==> src/rtl/decim_pkg.sv <==
// decim_pkg: shared constants, output sample type and shift helper for decim30_iq
package decim_pkg;
   localparam int DECIM_IN_W = 62;
   localparam int DECIM_OUT_W = 32;
   localparam int DECIM_FACTOR = 30;
   typedef struct packed {
      logic signed [DECIM_OUT_W-1:0] re;
      logic signed [DECIM_OUT_W-1:0] im;
   } iq_out_t;
   function automatic int shift_of(input int in_w, input int out_w);
      return in_w - out_w;
   endfunction
endpackage

==> src/rtl/decim30_iq_if.sv <==
// decim30_iq_if: input sample stream and decimated valid/ready output stream
interface decim30_iq_if import decim_pkg::*; #(
   parameter int IN_W = DECIM_IN_W,
   parameter int OUT_W = DECIM_OUT_W
);
   logic in_valid;
   logic phase_sync;
   logic signed [IN_W-1:0] in_real;
   logic signed [IN_W-1:0] in_imag;
   logic out_valid;
   logic out_ready;
   logic signed [OUT_W-1:0] out_real;
   logic signed [OUT_W-1:0] out_imag;
   modport slave (
      input in_valid, phase_sync, in_real, in_imag, out_ready,
      output out_valid, out_real, out_imag
   );
   modport master (
      output in_valid, phase_sync, in_real, in_imag, out_ready,
      input out_valid, out_real, out_imag
   );
endinterface

==> src/rtl/decim_fifo2.sv <==
// decim_fifo2: 2-entry FIFO, head in e0; head reads 0 when empty
module decim_fifo2 #(
   parameter int W = 8
) (
   input  logic         clk,
   input  logic         reset,
   input  logic         push,
   input  logic         pop,
   input  logic [W-1:0] din,
   output logic         full,
   output logic         empty,
   output logic [W-1:0] head
);
   logic [W-1:0] e0, e1;
   logic [1:0] cnt;
   logic do_pop, do_push, wr1;
   assign full = cnt == 2'd2;
   assign empty = cnt == 2'd0;
   assign head = empty ? '0 : e0;
   assign do_pop = pop && !empty;
   assign do_push = push && (!full || do_pop);
   assign wr1 = do_push && (do_pop ? full : cnt == 2'd1);
   // shift on pop, write new data into the first free slot after the pop
   always_ff @(posedge clk or negedge reset) begin
      if (!reset) begin
         cnt <= 2'd0;
         e0 <= '0;
         e1 <= '0;
      end else begin
         if (do_pop) e0 <= full ? e1 : din;
         else if (do_push && empty) e0 <= din;
         if (wr1) e1 <= din;
         cnt <= cnt + 2'(do_push) - 2'(do_pop);
      end
   end
endmodule

==> src/rtl/decim30_iq.sv <==
// decim30_iq: complex decimate-by-DECIM with narrowing to OUT_W and 2-entry output FIFO
// Optional rounding with saturation when DECIM30_IQ_ROUND_EN is defined.
module decim30_iq import decim_pkg::*; #(
   parameter int IN_W = DECIM_IN_W,
   parameter int OUT_W = DECIM_OUT_W,
   parameter int DECIM = DECIM_FACTOR,
   parameter int PHASE = 0
) (
   input  logic           clk,
   input  logic           reset,
   decim30_iq_if.slave    s,
   output logic           drop_sticky
);
   localparam int SH = shift_of(IN_W, OUT_W);
   localparam int IW = $clog2(DECIM);
   typedef logic [IW-1:0] idx_t;
   localparam idx_t LAST = idx_t'(DECIM - 1);
   localparam idx_t PH = idx_t'(PHASE);
`ifdef DECIM30_IQ_ROUND_EN
   localparam logic [IN_W:0] HALF = (IN_W + 1)'(1) << (SH - 1);
   function automatic logic [OUT_W-1:0] narrow(input logic [IN_W-1:0] x);
      logic [IN_W:0] sum;
      sum = {x[IN_W-1], x} + HALF;
      return sum[IN_W:IN_W-1] == 2'b01 ? {1'b0, {(OUT_W - 1){1'b1}}} : sum[IN_W-1:SH];
   endfunction
`else
   function automatic logic [OUT_W-1:0] narrow(input logic [IN_W-1:0] x);
      return x[IN_W-1:SH];
   endfunction
`endif
   logic [1:0] sync;
   logic rst_n;
   idx_t idx, eff;
   logic keep, st_v, pop, full, empty;
   logic [2*OUT_W-1:0] st_d, head;
   assign rst_n = sync[1];
   assign eff = s.phase_sync ? '0 : idx;
   assign keep = s.in_valid && eff == PH;
   assign pop = !empty && s.out_ready;
   assign s.out_valid = !empty;
   assign {s.out_real, s.out_imag} = head;
   // assert immediately, release two edges after the external reset lifts
   always_ff @(posedge clk or negedge reset) begin
      if (!reset) sync <= 2'b00;
      else sync <= {sync[0], 1'b1};
   end
   // phase counter restarts at the effective index of each valid input
   always_ff @(posedge clk or negedge rst_n) begin
      if (!rst_n) idx <= '0;
      else if (s.in_valid) idx <= eff == LAST ? '0 : eff + 1'b1;
   end
   // narrowing register between the kept sample and the FIFO write
   always_ff @(posedge clk or negedge rst_n) begin
      if (!rst_n) begin
         st_v <= 1'b0;
         st_d <= '0;
      end else begin
         st_v <= keep;
         if (keep) st_d <= {narrow(s.in_real), narrow(s.in_imag)};
      end
   end
   // a write into a full FIFO with no simultaneous pop is lost and remembered
   always_ff @(posedge clk or negedge rst_n) begin
      if (!rst_n) drop_sticky <= 1'b0;
      else if (st_v && full && !pop) drop_sticky <= 1'b1;
   end
   decim_fifo2 #(.W(2 * OUT_W)) u_fifo (
      .clk(clk),
      .reset(rst_n),
      .push(st_v),
      .pop(pop),
      .din(st_d),
      .full(full),
      .empty(empty),
      .head(head)
   );
endmodule

==> src/flat_wrapper.sv <==
// flat-port wrapper written by rule: the top's interface ports become plain ports
module decim30_iq_flat import decim_pkg::*;
#(
   parameter int IN_W = DECIM_IN_W,
   parameter int OUT_W = DECIM_OUT_W,
   parameter int DECIM = DECIM_FACTOR,
   parameter int PHASE = 0
)
  (clk, reset, drop_sticky, s_in_valid, s_phase_sync, s_in_real, s_in_imag, s_out_ready, s_out_valid, s_out_real, s_out_imag);
  decim30_iq_if #(.IN_W(IN_W), .OUT_W(OUT_W)) s_i ();
  input  logic clk;
  input  logic reset;
  output logic drop_sticky;
  input wire logic [$bits(s_i.in_valid)-1:0] s_in_valid;
  input wire logic [$bits(s_i.phase_sync)-1:0] s_phase_sync;
  input wire logic [$bits(s_i.in_real)-1:0] s_in_real;
  input wire logic [$bits(s_i.in_imag)-1:0] s_in_imag;
  input wire logic [$bits(s_i.out_ready)-1:0] s_out_ready;
  output wire logic [$bits(s_i.out_valid)-1:0] s_out_valid;
  output wire logic [$bits(s_i.out_real)-1:0] s_out_real;
  output wire logic [$bits(s_i.out_imag)-1:0] s_out_imag;
  assign s_i.in_valid = s_in_valid;
  assign s_i.phase_sync = s_phase_sync;
  assign s_i.in_real = s_in_real;
  assign s_i.in_imag = s_in_imag;
  assign s_i.out_ready = s_out_ready;
  assign s_out_valid = s_i.out_valid;
  assign s_out_real = s_i.out_real;
  assign s_out_imag = s_i.out_imag;
  decim30_iq #(.IN_W(IN_W), .OUT_W(OUT_W), .DECIM(DECIM), .PHASE(PHASE)) u_core (.clk(clk), .reset(reset), .s(s_i), .drop_sticky(drop_sticky));
endmodule
==> config.mk <==
export PLATFORM = asap7
export DESIGN_NAME = decim30_iq_flat
export DESIGN_NICKNAME = d
export VERILOG_FILES = /design/src/rtl/decim_pkg.sv /design/src/rtl/decim30_iq_if.sv /design/src/rtl/decim_fifo2.sv /design/src/rtl/decim30_iq.sv /design/src/flat_wrapper.sv
export SDC_FILE = /design/constraint.sdc
export NUM_CORES = 1
export LEC_CHECK = 0
export ABC_AREA = 1
export BUFFER_PORTS_ARGS = -buffer_cell BUFx2_ASAP7_75t_R
export CAP_MARGIN = 20
export CORE_AREA = 1.2 1.2 16.8 23.2
export CORNER = TC
export CTS_BUF_LIST = BUFx16f_ASAP7_75t_R
export CTS_CLUSTER_DIAMETER = 10
export CTS_CLUSTER_SIZE = 10
export DETAILED_ROUTE_END_ITERATION = 6
export DIE_AREA = 0 0 18 24.4
export GPL_TIMING_DRIVEN = 0
export PLACE_DENSITY = 0.7
export SLEW_MARGIN = 10
export SYNTH_ARGS = -nofsm -noshare
export SYNTH_HDL_FRONTEND = slang
export SYNTH_SLANG_ARGS = --single-unit
==> constraint.sdc <==
# times in ps, capacitances in fF
create_clock -name clk -period 770 [get_ports clk]
set_input_delay 154 -clock clk [delete_from_list [all_inputs] [get_ports clk]]
set_output_delay 154 -clock clk [all_outputs]
set_load 0.5 [all_outputs]
==> asap7_excerpts/config.mk <==
# Some lines of asap7/config.mk
# A value set with ?= is a default, which the design's own settings replace.
export DONT_USE_CELLS          = *x1p*_ASAP7* *xp*_ASAP7*
export DONT_USE_CELLS          += SDF* ICG*
export MIN_ROUTING_LAYER       ?= M2
export MIN_CLK_ROUTING_LAYER   ?= M4
export MAX_ROUTING_LAYER       ?= M7
==> asap7_excerpts/tech.lef <==
# Some lines of asap7/lef/asap7_tech_1x_201209.lef
LAYER M1
  TYPE ROUTING ;
  DIRECTION VERTICAL ;
  PITCH 0.036 ;
  WIDTH 0.018 ;
END M1
LAYER M2
  TYPE ROUTING ;
  DIRECTION HORIZONTAL ;
  WIDTH 0.018 ;
  PITCH 0.045 0.036 ;
END M2
LAYER M3
  TYPE ROUTING ;
  DIRECTION VERTICAL ;
  PITCH 0.036 ;
  WIDTH 0.018 ;
END M3
LAYER M4
  TYPE ROUTING ;
  DIRECTION HORIZONTAL ;
  PITCH 0.048 ;
  WIDTH 0.024 ;
END M4
LAYER M5
  TYPE ROUTING ;
  DIRECTION VERTICAL ;
  PITCH 0.048 ;
  WIDTH 0.024 ;
END M5
LAYER M6
  TYPE ROUTING ;
  DIRECTION HORIZONTAL ;
  PITCH 0.064 ;
  WIDTH 0.032 ;
END M6
LAYER M7
  TYPE ROUTING ;
  DIRECTION VERTICAL ;
  PITCH 0.064 ;
  WIDTH 0.032 ;
  TYPE ROUTING ;
  DIRECTION VERTICAL ;
END M7
# Some lines of asap7/lef/asap7sc7p5t_28_R_1x_220121a.lef
SITE asap7sc7p5t
  CLASS CORE ;
  SIZE 0.054 BY 0.270 ;
END asap7sc7p5t
==> asap7_excerpts/setRC.tcl <==
# Some lines of asap7/setRC.tcl
# Resistance in kohm and capacitance in fF, per um of wire. Final timing uses extracted values instead.
set_layer_rc -layer M2 -resistance 4.62311E-02 -capacitance 1.84542E-01
set_layer_rc -layer M3 -resistance 3.63251E-02 -capacitance 1.53955E-01
set_layer_rc -layer M4 -resistance 2.03083E-02 -capacitance 1.89434E-01
set_layer_rc -layer M5 -resistance 1.93005E-02 -capacitance 1.71593E-01
set_layer_rc -layer M6 -resistance 1.18619E-02 -capacitance 1.76146E-01
set_layer_rc -layer M7 -resistance 1.25311E-02 -capacitance 1.47030E-01
set_wire_rc -signal -resistance 3.23151E-02 -capacitance 1.73323E-01
set_wire_rc -clock -resistance 5.13971E-02 -capacitance 1.44549E-01
==> asap7_excerpts/cells.lib <==
/* Excerpt of the cell library that the flow read, with its values unchanged. It holds, for a
   selection of cell families, the type with the most total area after synthesis of run 1. Some
   cells of the worst setup path after layout of run 1 are included. Some of that path's arcs have
   their delay table, in full. All files have the units and conditions of the first. Everything else
   is left out. */
/* asap7/lib/NLDM/asap7sc7p5t_AO_RVT_TT_nldm_211120.lib.gz */
library (asap7sc7p5t_AO_RVT_TT_nldm_211120) {
  delay_model : table_lookup;
  capacitive_load_unit (1,ff);
  leakage_power_unit : "1pW";
  time_unit : "1ps";
  voltage_unit : "1V";
  nom_temperature : 25;
  nom_voltage : 0.7;
  operating_conditions (PVT_0P7V_25C) {
    process : 1;
    temperature : 25;
    voltage : 0.7;
  }
  cell (AOI21x1_ASAP7_75t_R) {
    area : 0.11664;
    leakage_power () {
      value : 126.959;
    }
    pin (Y) {
      direction : output;
      function : "(!A1 * !B) + (!A2 * !B)";
      max_capacitance : 23.04;
    }
    pin (A1) {
      direction : input;
      capacitance : 1.11252;
    }
    pin (A2) {
      direction : input;
      capacitance : 0.963289;
    }
    pin (B) {
      direction : input;
      capacitance : 1.13437;
    }
  }
}
/* asap7/lib/NLDM/asap7sc7p5t_INVBUF_RVT_TT_nldm_220122.lib.gz */
library (asap7sc7p5t_INVBUF_RVT_TT_nldm_211120) {
  lu_table_template (delay_template_7x7_x1) {
    variable_1 : input_net_transition;
    variable_2 : total_output_net_capacitance;
  }
  cell (BUFx2_ASAP7_75t_R) {
    area : 0.0729;
    pin (Y) {
      direction : output;
      function : "A";
      max_capacitance : 92.16;
      timing () {
        related_pin : "A";
        timing_sense : positive_unate;
        timing_type : combinational;
        cell_fall (delay_template_7x7_x1) {
          index_1 ("5, 10, 20, 40, 80, 160, 320");
          index_2 ("1.44, 2.88, 5.76, 11.52, 23.04, 46.08, 92.16");
          values ( \
            "18.469, 21.5177, 26.7805, 36.4587, 55.2937, 92.8053, 167.651", \
            "20.1543, 23.2247, 28.4881, 38.1668, 57.0363, 94.5265, 169.396", \
            "23.8343, 26.8191, 32.0155, 41.7962, 60.6564, 98.2173, 173.081", \
            "30.2713, 33.4216, 38.7057, 48.4234, 67.1997, 104.667, 179.54", \
            "39.1506, 42.5447, 48.1008, 57.9234, 76.8625, 114.324, 189.127", \
            "51.4428, 55.2048, 61.1634, 71.2342, 90.1515, 127.804, 202.553", \
            "67.8243, 72.1925, 78.8022, 89.4095, 108.375, 145.638, 220.33" \
          );
        }
      }
    }
    pin (A) {
      direction : input;
      capacitance : 0.534279;
    }
  }
}
/* asap7/lib/NLDM/asap7sc7p5t_SEQ_RVT_TT_nldm_220123.lib */
library (asap7sc7p5t_SEQ_RVT_TT_nldm_220123) {
  cell (DFFASRHQNx1_ASAP7_75t_R) {
    area : 0.37908;
    leakage_power () {
      value : 288.555;
    }
    pin (QN) {
      direction : output;
      function : "IQN";
      max_capacitance : 46.08;
    }
    pin (CLK) {
      direction : input;
      capacitance : 0.462899;
    }
    pin (D) {
      direction : input;
      capacitance : 0.561679;
    }
    pin (RESETN) {
      direction : input;
      capacitance : 0.73979;
    }
    pin (SETN) {
      direction : input;
      capacitance : 1.07945;
    }
    ff (IQN,IQNN) {
      clear : "!SETN";
      clocked_on : "CLK";
      next_state : "!D";
      preset : "!RESETN";
    }
  }
}
/* asap7/lib/NLDM/asap7sc7p5t_SIMPLE_RVT_TT_nldm_211120.lib.gz */
library (asap7sc7p5t_SIMPLE_RVT_TT_nldm_211120) {
  lu_table_template (delay_template_7x7_x1) {
    variable_1 : input_net_transition;
    variable_2 : total_output_net_capacitance;
  }
  cell (NOR2x1_ASAP7_75t_R) {
    area : 0.08748;
    leakage_power () {
      value : 82.0628;
    }
    pin (Y) {
      direction : output;
      function : "(!A * !B)";
      max_capacitance : 46.08;
      timing () {
        related_pin : "B";
        timing_sense : negative_unate;
        timing_type : combinational;
        cell_rise (delay_template_7x7_x1) {
          index_1 ("5, 10, 20, 40, 80, 160, 320");
          index_2 ("0.72, 1.44, 2.88, 5.76, 11.52, 23.04, 46.08");
          values ( \
            "8.21993, 11.1629, 16.8677, 28.0452, 50.4656, 95.2178, 184.709", \
            "9.71345, 12.7294, 18.3724, 29.6078, 52.0548, 96.8005, 186.4", \
            "12.2779, 15.8252, 21.623, 32.8967, 55.2697, 99.886, 189.438", \
            "15.6756, 20.4139, 27.8606, 39.4473, 61.8779, 106.531, 195.971", \
            "19.9003, 26.358, 36.3008, 51.8688, 75.5422, 120.47, 208.914", \
            "25.2662, 33.8815, 47.4124, 68.0857, 99.8104, 147.629, 237.408", \
            "31.9081, 43.0836, 61.2083, 89.1961, 132.093, 195.567, 292.277" \
          );
        }
      }
    }
    pin (A) {
      direction : input;
      capacitance : 1.00136;
    }
    pin (B) {
      direction : input;
      capacitance : 1.01718;
    }
  }
}
# Cells and area after synthesis of run 1, for the excerpt's cell types
[synth_cells_by_type]
columns = ["lib_cell", "n", "area_um2"]
rows = [
  ["DFFASRHQNx1", 203, 76.953],
  ["AOI21x1", 130, 15.163],
  ["NOR2x1", 136, 11.897],
  ["BUFx2", 35, 2.552],
  ["types not in the excerpt (19)", 416, 43.638],
  ["all cells", 920, 150.203],
]

# Slew, load and delay along the final worst setup path of run 1
# With extracted wires. A load is pins plus wire; the timer also models wire resistance, so a delay can differ from the table's value at that load.
[layout_launch]
kind = "reg2out"
launch_clk_at_ps = 71.0
[layout_path_arcs]
columns = ["lib_cell", "pins", "edges", "wire_delay_in_ps", "input_transition_ps", "load_cap_fF", "arc_delay_ps", "out_arrival_ps"]
rows = [
  ["DFFASRHQNx1", "CLK to QN", "rise to fall", 0.0, 10.7, 6.19, 83.7, 154.7],
  ["AND2x2", "A to Y", "fall to fall", 0.8, 61.3, 1.64, 37.8, 193.3],
  ["BUFx2", "A to Y", "fall to fall", 0.0, 12.3, 11.81, 38.1, 231.5],
  ["BUFx2", "A to Y", "fall to fall", 0.8, 47.5, 12.82, 50.4, 282.6],
  ["NOR2x1", "B to Y", "fall to rise", 1.7, 52.3, 1.43, 22.1, 306.4],
  ["BUFx2", "A to Y", "rise to rise", 0.3, 27.2, 0.76, 22.6, 329.2],
]
[layout_capture]
arrival_ps = 329.3
t_required_ps = 616.0
slack_ps = 286.7

==> results.yml, run 1 <==
synth:
  async_flop_share: 1.00
  yosysUniqueCellTypes: 23
  yosysSeqAreaShare: 0.512
  syn_inst: 920
  synth_top_cell_area_share: 0.512
  synth_area_leader_cell: "DFFASRHQNx1"
  syn_area_um2: 150
  ys.flop_type: "DFFASRHQNx1"
  synthTopCellsByCount: "DFFASRHQNx1, NOR2x1, AOI21x1"
  syn_area_per_cell_um2: 0.163
  yosys.cell_count.top_type: "DFFASRHQNx1"
  yosys_warnings: 1
  post_synth_main_area_contributors: "DFFASRHQNx1, AOI21x1, NOR2x1"
  ys_seq_elements: 203
finish:
  stdcell_area_um2: 183
  nets: 1416
  drive_above_1_share: 0.206
  final_util: 0.546
  fin_cells: 1447
  area_growth_pct: 22.1
  num_antenna_cells: 0
power_and_ir_drop:
  ir_worst_vdd_uv: 3320
  cellPowerDensity_nw_per_um2: 8070
  totalPowerFinal_mw: 1.48
  power_leakage_nw: 125
setup_path:
  r2r_slack_ps: 480
  cpMaxStageDelayCell: "DFFASRHQNx1"
  cp_top_family: "buffers and inverters"
  slowest_delay_ps: 84
  crit_end: "s_out_real[3]"
  required_ps: 616
  r2r_cells: 7
  cp.arrival_ps: 329
  crit_type: "reg2out"
  critPathLaunch: "u_core.u_fifo.cnt[1]$_DFF_PN0_"
  path_depth: 5
  path_cells: "AND2x2, BUFx2, BUFx2, NOR2x1, BUFx2"
  cp-end-kind: "output port"
  crit_buf_inv: 3
  reg2reg_from: "u_core.u_fifo.cnt[0]$_DFF_PN0_"
  r2r_end: "u_core.u_fifo.e0[22]$_DFFE_PN0P_"
  critPathMaxFanout: 10
  start_kind: "flip-flop"
  crit_top_cell: "BUFx2"
sta:
  worst_pin_slew_ps: 91.6
  max_freq_ghz: 2.07
  final.min_clock_period_ps: 483
  rsz0062_at_grt: "false"
  finalHoldViolations: 0
  post-route-period-util: 0.628
  maxSlewViolCount: 0
  finalSetupTns_ps: 0
  setup_ws_ps: 287
  relSlewSlack: 0.714
  finalSetupViolCount: 0
  whs_ps: 48.5
  fin_skew_ps: 8.16
routing:
  drtPass1Iterations: 4
  vias_per_cell: 6.64
  wl_um: 3010
  routedWlPerCell_um: 2.08
  drc: 0
  drt_iter0_markers: 161
  drtAntennaViolNets: 0
  vias: 9614
clock_tree:
  cts_hold_buf: 0
  cts_tree: "built"
  htree_levels: 1
  postCtsSetupRepairBufs: 0
  cts_buffer_depth: 3
  clkTransAtPathRegs_ps: 11
  numCtsBuffers: 24
  cts_resized: 0
  root_buffer: "BUFx16f"
  worstSkewPairLatency_ps: 73
  cts_num_sinks: 203
grt:
  grt_max_degree: 48
  grt.total_usage: 0.0841
  grt_pass1_vias: 9202
  grt_pass1_wl_um: 4840
  grt.overflow.total: 0
floorplanning:
  placementRows: 80
  dieHeight_um: 24.4
  dieArea_um2: 439
  core_um2: 336
  ioPinCount: 195
  initial_core_util: 0.447
  dieWidth_um: 18
place:
  place_congestion: 0.548
  place_area_um2: 175
  port_buffers: 134
  post-dp-hpwl_um: 2230
  dp_slack_ps: 357
  dp.cells: 1421
run:
  cap_violations: 0
run_status:
  status: "finished, final reports clean"
min_path:
  hold_path_class: "reg2reg"
worst min path at each step:
stage                             start                       end  cells after the start
3_3_place_gp   u_core.sync[0]$_DFF_PN0_  u_core.sync[1]$_DFF_PN0_                      1
5_1_grt        u_core.sync[0]$_DFF_PN0_  u_core.sync[1]$_DFF_PN0_                      1
6_report       u_core.sync[0]$_DFF_PN0_  u_core.sync[1]$_DFF_PN0_                      1
2_1_floorplan  u_core.sync[0]$_DFF_PN0_  u_core.sync[1]$_DFF_PN0_                      1
3_5_place_dp   u_core.sync[0]$_DFF_PN0_  u_core.sync[1]$_DFF_PN0_                      1
4_1_cts        u_core.sync[0]$_DFF_PN0_  u_core.sync[1]$_DFF_PN0_                      1
kinds of logic (layout without fill, tap and decap cells):
kind of cell / count (synthesis) / count (layout) / synth area share
other: 1 / 204 / 0.000291
AOI/OAI and AO/OA: 271 / 271 / 0.222
DFF: 203 / 203 / 0.512
buffers and inverters: 157 / 321 / 0.0856
and+or+nand+nor: 284 / 284 / 0.176
xor gates and xnor gates: 4 / 4 / 0.00427
flip-flops by register name (all words and copies together) (netlist names):
register and flops:
u_core.u_fifo.e0 64, u_core.u_fifo.cnt 2, u_core.u_fifo.e1 64, u_core.st_d 64, u_core.sync 2, u_core.drop_sticky 1
u_core.idx 5, u_core.st_v 1
report_power, final:
| group | internal (mW) | switching, mW |
|---|---|---|
| registers | 0.483 | 0.101 |
| logic | 0.244 | 0.304 |
| clock network | 0.222 | 0.126 |
| total | 0.949 | 0.531 |
routing by layer:
metal | routed length (um) | vias to the layer above | global-route usage
M1 | - | 3598 | -
M2 | 1120 | 5492 | 0.188
M3 | 1510 | 432 | 0.174
M4 | 257 | 92 | 0.0251
M5 | 126 | 0 | 0.0244
M6 | 0 | 0 | 0
M7 | 0 | - | 0
cells in the final DEF (no fill, tap or decap):
cell type / netlist / final
BUFx6f: 10 / 10
AND2x2: 2 / 2
BUFx4f: 9 / 9
XOR2x2: 3 / 3
BUFx3: 9 / 9
BUFx12f: 13 / 13
OR4x1: 64 / 64
TIEHIx1: 1 / 204
AO21x1: 5 / 5
AND3x1: 5 / 5
NAND2x1: 66 / 66
NAND2x2: 10 / 10
INVx6: 0 / 1
BUFx16f: 0 / 25
XNOR2x2: 1 / 1
OA21x2: 3 / 3
DFFASRHQNx1: 203 / 203
NOR2x2: 1 / 1
BUFx2: 35 / 169
BUFx24: 0 / 4
INVx1: 77 / 76
INVx2: 4 / 4
INVx4: 0 / 1
AOI21x1: 130 / 130
OAI21x1: 69 / 69
NOR2x1: 136 / 136
AOI22x1: 64 / 64
area by class of cell:
| cell class | instances | area, um^2 |
|---|---|---|
| buffer | 76 | 9.26 |
| timing repair buffer | 138 | 11.5 |
| multi-input combinational | 559 | 60.3 |
| tap | 160 | 4.67 |
| clock inverter | 1 | 0.117 |
| fill | 1773 | 152 |
| tie | 204 | 8.92 |
| clock buffer | 25 | 8.02 |
| inverter | 81 | 3.65 |
| sequential | 203 | 77.0 |
No activity file was read; power rests on OpenSTA's default activity.
==> run 2, diff against run 1 <==
--- a/config.mk
+++ b/config.mk
@@ -16,7 +16,7 @@
 export DETAILED_ROUTE_END_ITERATION = 6
 export DIE_AREA = 0 0 18 24.4
 export GPL_TIMING_DRIVEN = 0
-export PLACE_DENSITY = 0.7
+export PLACE_DENSITY = 0.72
 export SLEW_MARGIN = 10
 export SYNTH_ARGS = -nofsm -noshare
 export SYNTH_HDL_FRONTEND = slang
==> constraint.sdc (replaced) <==
# times in ps, capacitances in fF
create_clock -name clk -period 415 [get_ports clk]
set_input_delay 83 -clock clk [delete_from_list [all_inputs] [get_ports clk]]
set_output_delay 83 -clock clk [all_outputs]
set_load 0.5 [all_outputs]
==> run 2 against run 1 <==
Total power rose by 86%. Worst hold slack got worse by 33 ps. Sequential power increased by 85%. Design area down 0.33%. Worst setup slack worse by 270 ps. Critical path depth unchanged. Critical path type unchanged. Via count rose by 0.34%. Largest cell class unchanged. Clock power grew 86%.
==> results.yml, run 2 (synthesis results as in run 1) <==
sta:
  finalSetupViolCount: 0
  max_freq_ghz: 2.51
  final.min_clock_period_ps: 399
  relSlewSlack: 0.568
  finalHoldViolations: 0
  maxSlewViolCount: 0
  fin_skew_ps: 6.93
  worst_pin_slew_ps: 138
  rsz0062_at_grt: "false"
  setup_ws_ps: 16.3
  post-route-period-util: 0.961
routing:
  drt_iter0_markers: 209
  wl_m4_um: 245
  vias: 9647
  drc: 0
  drtPass1Iterations: 4
  vias_per_cell: 6.67
  dr_wl_m3_um: 1590
  wl_m2_um: 1090
  routedWlPerCell_um: 2.11
  drtAntennaViolNets: 0
  wl_um: 3060
grt:
  grt_pass1_wl_um: 4930
  grt_pass1_vias: 9426
  grt_max_degree: 69
  grt.overflow.total: 0
  grt.total_usage: 0.0861
setup_path:
  crit_type: "reg2out"
  path_cells: "AND2x2, BUFx2, BUFx3, NOR2x1, BUFx2"
  crit_buf_inv: 3
  required_ps: 332
  cp.arrival_ps: 316
  critPathMaxFanout: 10
  start_kind: "flip-flop"
  cp-end-kind: "output port"
  cpMaxStageDelayCell: "DFFASRHQNx1"
  crit_top_cell: "BUFx2"
  slowest_delay_ps: 78
  cp_top_family: "buffers and inverters"
finish:
  num_antenna_cells: 0
  final_common_cell: "TIEHIx1"
  num-fill-cells: 1781
  top_regs: "u_core.st_d: 64 flops, u_core.u_fifo.e0: 64 flops, u_core.u_fifo.e1: 64 flops"
  area_growth_pct: 21.7
  layout_common_cells: "TIEHIx1, DFFASRHQNx1, BUFx2, NOR2x1, AOI21x1"
  stdcell_area_um2: 183
  drive_above_1_share: 0.206
  final_util: 0.544
  nets: 1416
power_and_ir_drop:
  power_frac_seq: 0.393
  switching_share: 0.359
  cellPowerDensity_nw_per_um2: 15100
  power_switching_mw: 0.990
  power_leakage_nw: 124
  p_int_mw: 1.76
  ir_worst_vdd_uv: 4530
  p_clk_frac: 0.235
  pwr-share-comb: 0.373
clock_tree:
  htree_levels: 1
  numCtsBuffers: 24
  cts_tree: "built"
  root_buffer: "BUFx16f"
  cts_buffer_depth: 3
  worstSkewPairLatency_ps: 73
  cts_num_sinks: 203
  clkTransAtPathRegs_ps: 11
place:
  place_area_um2: 174
  dp_slack_ps: 76.2
  post-dp-hpwl_um: 2250
  port_buffers: 134
  place_congestion: 0.549
run:
  cap_violations: 0
floorplanning:
  initial_core_util: 0.447
  dieWidth_um: 18
  placementRows: 80
  dieArea_um2: 439
  dieHeight_um: 24.4
  ioPinCount: 195
  core_um2: 336
min_path:
  hold_path_class: "in2async"
run_status:
  status: "finished, final reports clean"
run 2: what timing repair did:
item                                    CTS  global route
setup buffers                             1             0
endpoints found under the setup margin    5            40
endpoints found under the hold margin     2             0
gates resized for setup                   1             5
hold buffers                              1             0
run 2: per-stage QoR:
stage	instances	power [mW]	hold WS, ps	setup TNS, ps
2_1_floorplan	1123	1.84	46.6	0
3_3_place_gp	1417	2.11	47.9	-110
3_5_place_dp	1419	2.12	48.6	0
4_1_cts	1447	2.77	11.3	0
5_1_grt	1447	2.86	13.0	0
6_report	1447	2.75	15.3	0
run 2: power groups by stage:
stage / Clock, mW / Combinational [mW] / Sequential [mW]
6_report: 0.646 / 1.03 / 1.08
5_1_grt: 0.673 / 1.09 / 1.10
4_1_cts: 0.653 / 1.04 / 1.08
3_5_place_dp: 0 / 1.03 / 1.09
3_3_place_gp: 0 / 1.02 / 1.10
2_1_floorplan: 0 / 0.770 / 1.07
run 2: layout make-up:
cell class              instances  area [um^2]  share of cell area
plain buffers                  76         9.35              0.0511
clock buffers                  25         8.02              0.0439
clock inverters                 1        0.117            0.000638
inverters                      81         3.67              0.0201
multi-input cells             559         60.3               0.330
flip-flops and latches        203         77.0               0.421
well taps                     160         4.67              0.0255
tie cells                     204         8.92              0.0488
repair buffers                138         10.8              0.0591
run 2: path summary, 6_finish.rpt:
kind,start,to,slack [ps],depth (start not counted)
worst max-delay path,u_core.u_fifo.cnt[0]$_DFF_PN0_,s_out_real[3],16,5
worst min-delay path,reset,u_core.sync[1]$_DFF_PN0_,15,2
worst max register to register,u_core.idx[0]$_DFFE_PN0P_,u_core.st_d[45]$_DFFE_PN0P_,127,8
worst min register to register,u_core.sync[0]$_DFF_PN0_,u_core.sync[1]$_DFF_PN0_,48,1
max in group asynchronous,u_core.sync[1]$_DFF_PN0_,u_core.u_fifo.e0[61]$_DFFE_PN0P_,211,2
min in group clk,s_in_real[38],u_core.st_d[40]$_DFFE_PN0P_,31,3
run 2: layer usage:
layer  global-route usage  vias to the layer above  share of wire
M7                      0                        -              0
M6                      0                        0              0
M5                 0.0268                        0          0.044
M4                 0.0191                      104          0.080
M3                  0.184                      489           0.52
M2                  0.190                     5456           0.36
M1                      -                     3598              -
==> run 3, diff against run 2 <==
--- a/config.mk
+++ b/config.mk
@@ -16,7 +16,7 @@
 export DETAILED_ROUTE_END_ITERATION = 6
 export DIE_AREA = 0 0 18 24.4
 export GPL_TIMING_DRIVEN = 0
-export PLACE_DENSITY = 0.72
+export PLACE_DENSITY = 0.7
 export SLEW_MARGIN = 10
 export SYNTH_ARGS = -nofsm -noshare
 export SYNTH_HDL_FRONTEND = slang
==> constraint.sdc (replaced) <==
# times in ps, capacitances in fF
create_clock -name clk -period 490 [get_ports clk]
set_input_delay 98 -clock clk [delete_from_list [all_inputs] [get_ports clk]]
set_output_delay 98 -clock clk [all_outputs]
set_load 0.5 [all_outputs]
==> run 3 against run 2 <==
Critical path depth stayed put. Worst setup slack better by 42 ps. Worst hold slack better by 0.34 ps. Largest cell class unchanged. Non-clock buffer count is 1 lower. Sequential share of layout area hardly changed.
==> results.yml, run 3 (synthesis results as in run 1) <==
run_status:
  status: "finished, final reports clean"
routing:
  wl_m4_um: 249
  dr_wl_m3_um: 1620
  drtAntennaViolNets: 0
  vias_per_cell: 6.65
  drtPass1Iterations: 3
  wl_um: 3080
  drc: 0
  vias: 9610
  routedWlPerCell_um: 2.13
  wl_m2_um: 1070
  drt_iter0_markers: 151
setup_path:
  crit_top_cell: "BUFx2"
  critPathLaunch: "u_core.u_fifo.cnt[1]$_DFF_PN0_"
  crit_end: "s_out_real[3]"
  r2r_slack_ps: 201
  crit_type: "reg2out"
  start_kind: "flip-flop"
  path_depth: 5
  slowest_delay_ps: 83
  cp-end-kind: "output port"
  critPathMaxFanout: 10
  required_ps: 392
  r2r_cells: 7
  path_cells: "AND2x2, BUFx2, BUFx2, NOR2x1, BUFx2"
  crit_buf_inv: 3
  r2r_end: "u_core.u_fifo.e0[3]$_DFFE_PN0P_"
  reg2reg_from: "u_core.u_fifo.cnt[0]$_DFF_PN0_"
  cp_top_family: "buffers and inverters"
  cp.arrival_ps: 333
  cpMaxStageDelayCell: "DFFASRHQNx1"
clock_tree:
  cts_hold_buf: 0
  htree_levels: 1
  postCtsSetupRepairBufs: 0
  clkTransAtPathRegs_ps: 11
  worstSkewPairLatency_ps: 74
  cts_resized: 0
  root_buffer: "BUFx16f"
  numCtsBuffers: 24
  cts_tree: "built"
  cts_num_sinks: 203
  cts_buffer_depth: 3
sta:
  max_freq_ghz: 2.32
  worst_pin_slew_ps: 122
  finalSetupViolCount: 0
  setup_ws_ps: 58.5
  post-route-period-util: 0.881
  rsz0062_at_grt: "false"
  finalHoldViolations: 0
  finalSetupTns_ps: 0
  relSlewSlack: 0.620
  fin_skew_ps: 8.13
  final.min_clock_period_ps: 431
  maxSlewViolCount: 0
grt:
  grt_max_degree: 62
  grt.overflow.total: 0
  grt_pass1_wl_um: 4890
  grt_pass1_vias: 9398
  grt.total_usage: 0.0857
floorplanning:
  placementRows: 80
  initial_core_util: 0.447
  dieHeight_um: 24.4
  dieWidth_um: 18
  core_um2: 336
  ioPinCount: 195
  dieArea_um2: 439
min_path:
  hold_path_class: "in2async"
place:
  dp.cells: 1420
  port_buffers: 134
  post-dp-hpwl_um: 2260
  dp_slack_ps: 132
  place_congestion: 0.549
finish:
  num-fill-cells: 1808
  area_growth_pct: 21.9
  num_antenna_cells: 0
  drive_above_1_share: 0.205
  final_common_cell: "TIEHIx1"
  top_regs: "u_core.st_d: 64 flops, u_core.u_fifo.e0: 64 flops, u_core.u_fifo.e1: 64 flops"
  fin_cells: 1446
  nets: 1415
  layout_common_cells: "TIEHIx1, DFFASRHQNx1, BUFx2, NOR2x1, AOI21x1"
power_and_ir_drop:
  cellPowerDensity_nw_per_um2: 12700
  ir_worst_vdd_uv: 5290
  power_leakage_nw: 125
run:
  cap_violations: 0
[run 3: layout make-up]
type                       instances  area (um^2)  area share
tie                              204         8.92      0.0487
timing repair buffer             137         11.1      0.0605
clock buffer                      25         8.02      0.0438
sequential                       203         77.0       0.420
multi-input combinational        559         60.3       0.330
tap                              160         4.67      0.0255
buffer                            76         9.26      0.0506
clock inverter                     1        0.117    0.000637
inverter                          81         3.67      0.0201
[run 3: metrics by stage]
step                      total power [mW]  utilization  hold WS [ps]  area [um^2]
after floorplan                       1.56            -          46.6          159
after global placement                1.79        0.517          47.3          174
after detailed placement              1.80        0.521          49.3          175
after CTS                             2.35        0.545          10.9          183
after global routing                  2.42        0.545          10.3          183
final                                 2.33        0.545          15.6          183
[run 3: power by group]
part	internal, mW	total, mW	leakage (nW)	switching, mW
sequential	0.759	0.918	37.5	0.160
clock	0.349	0.547	12.9	0.198
combinational	0.383	0.864	74.1	0.481
total	1.49	2.33	125	0.839
[run 3: worst min path at each step]
stage	startpoint	endpoint	slack, ps	cells after the start
2_1_floorplan	u_core.sync[0]$_DFF_PN0_	u_core.sync[1]$_DFF_PN0_	47	1
3_3_place_gp	u_core.sync[0]$_DFF_PN0_	u_core.sync[1]$_DFF_PN0_	47	1
3_5_place_dp	u_core.sync[0]$_DFF_PN0_	u_core.sync[1]$_DFF_PN0_	49	1
4_1_cts	reset	u_core.sync[1]$_DFF_PN0_	11	1
5_1_grt	reset	u_core.sync[1]$_DFF_PN0_	10	1
6_report	reset	u_core.sync[1]$_DFF_PN0_	16	1
[run 3: metal layers]
layer,GRT usage,up-vias,share of wire
M1,-,3596,-
M2,0.185,5442,0.35
M3,0.187,473,0.53
M4,0.0201,99,0.081
M5,0.0253,0,0.043
M6,0,0,0
M7,0,-,0
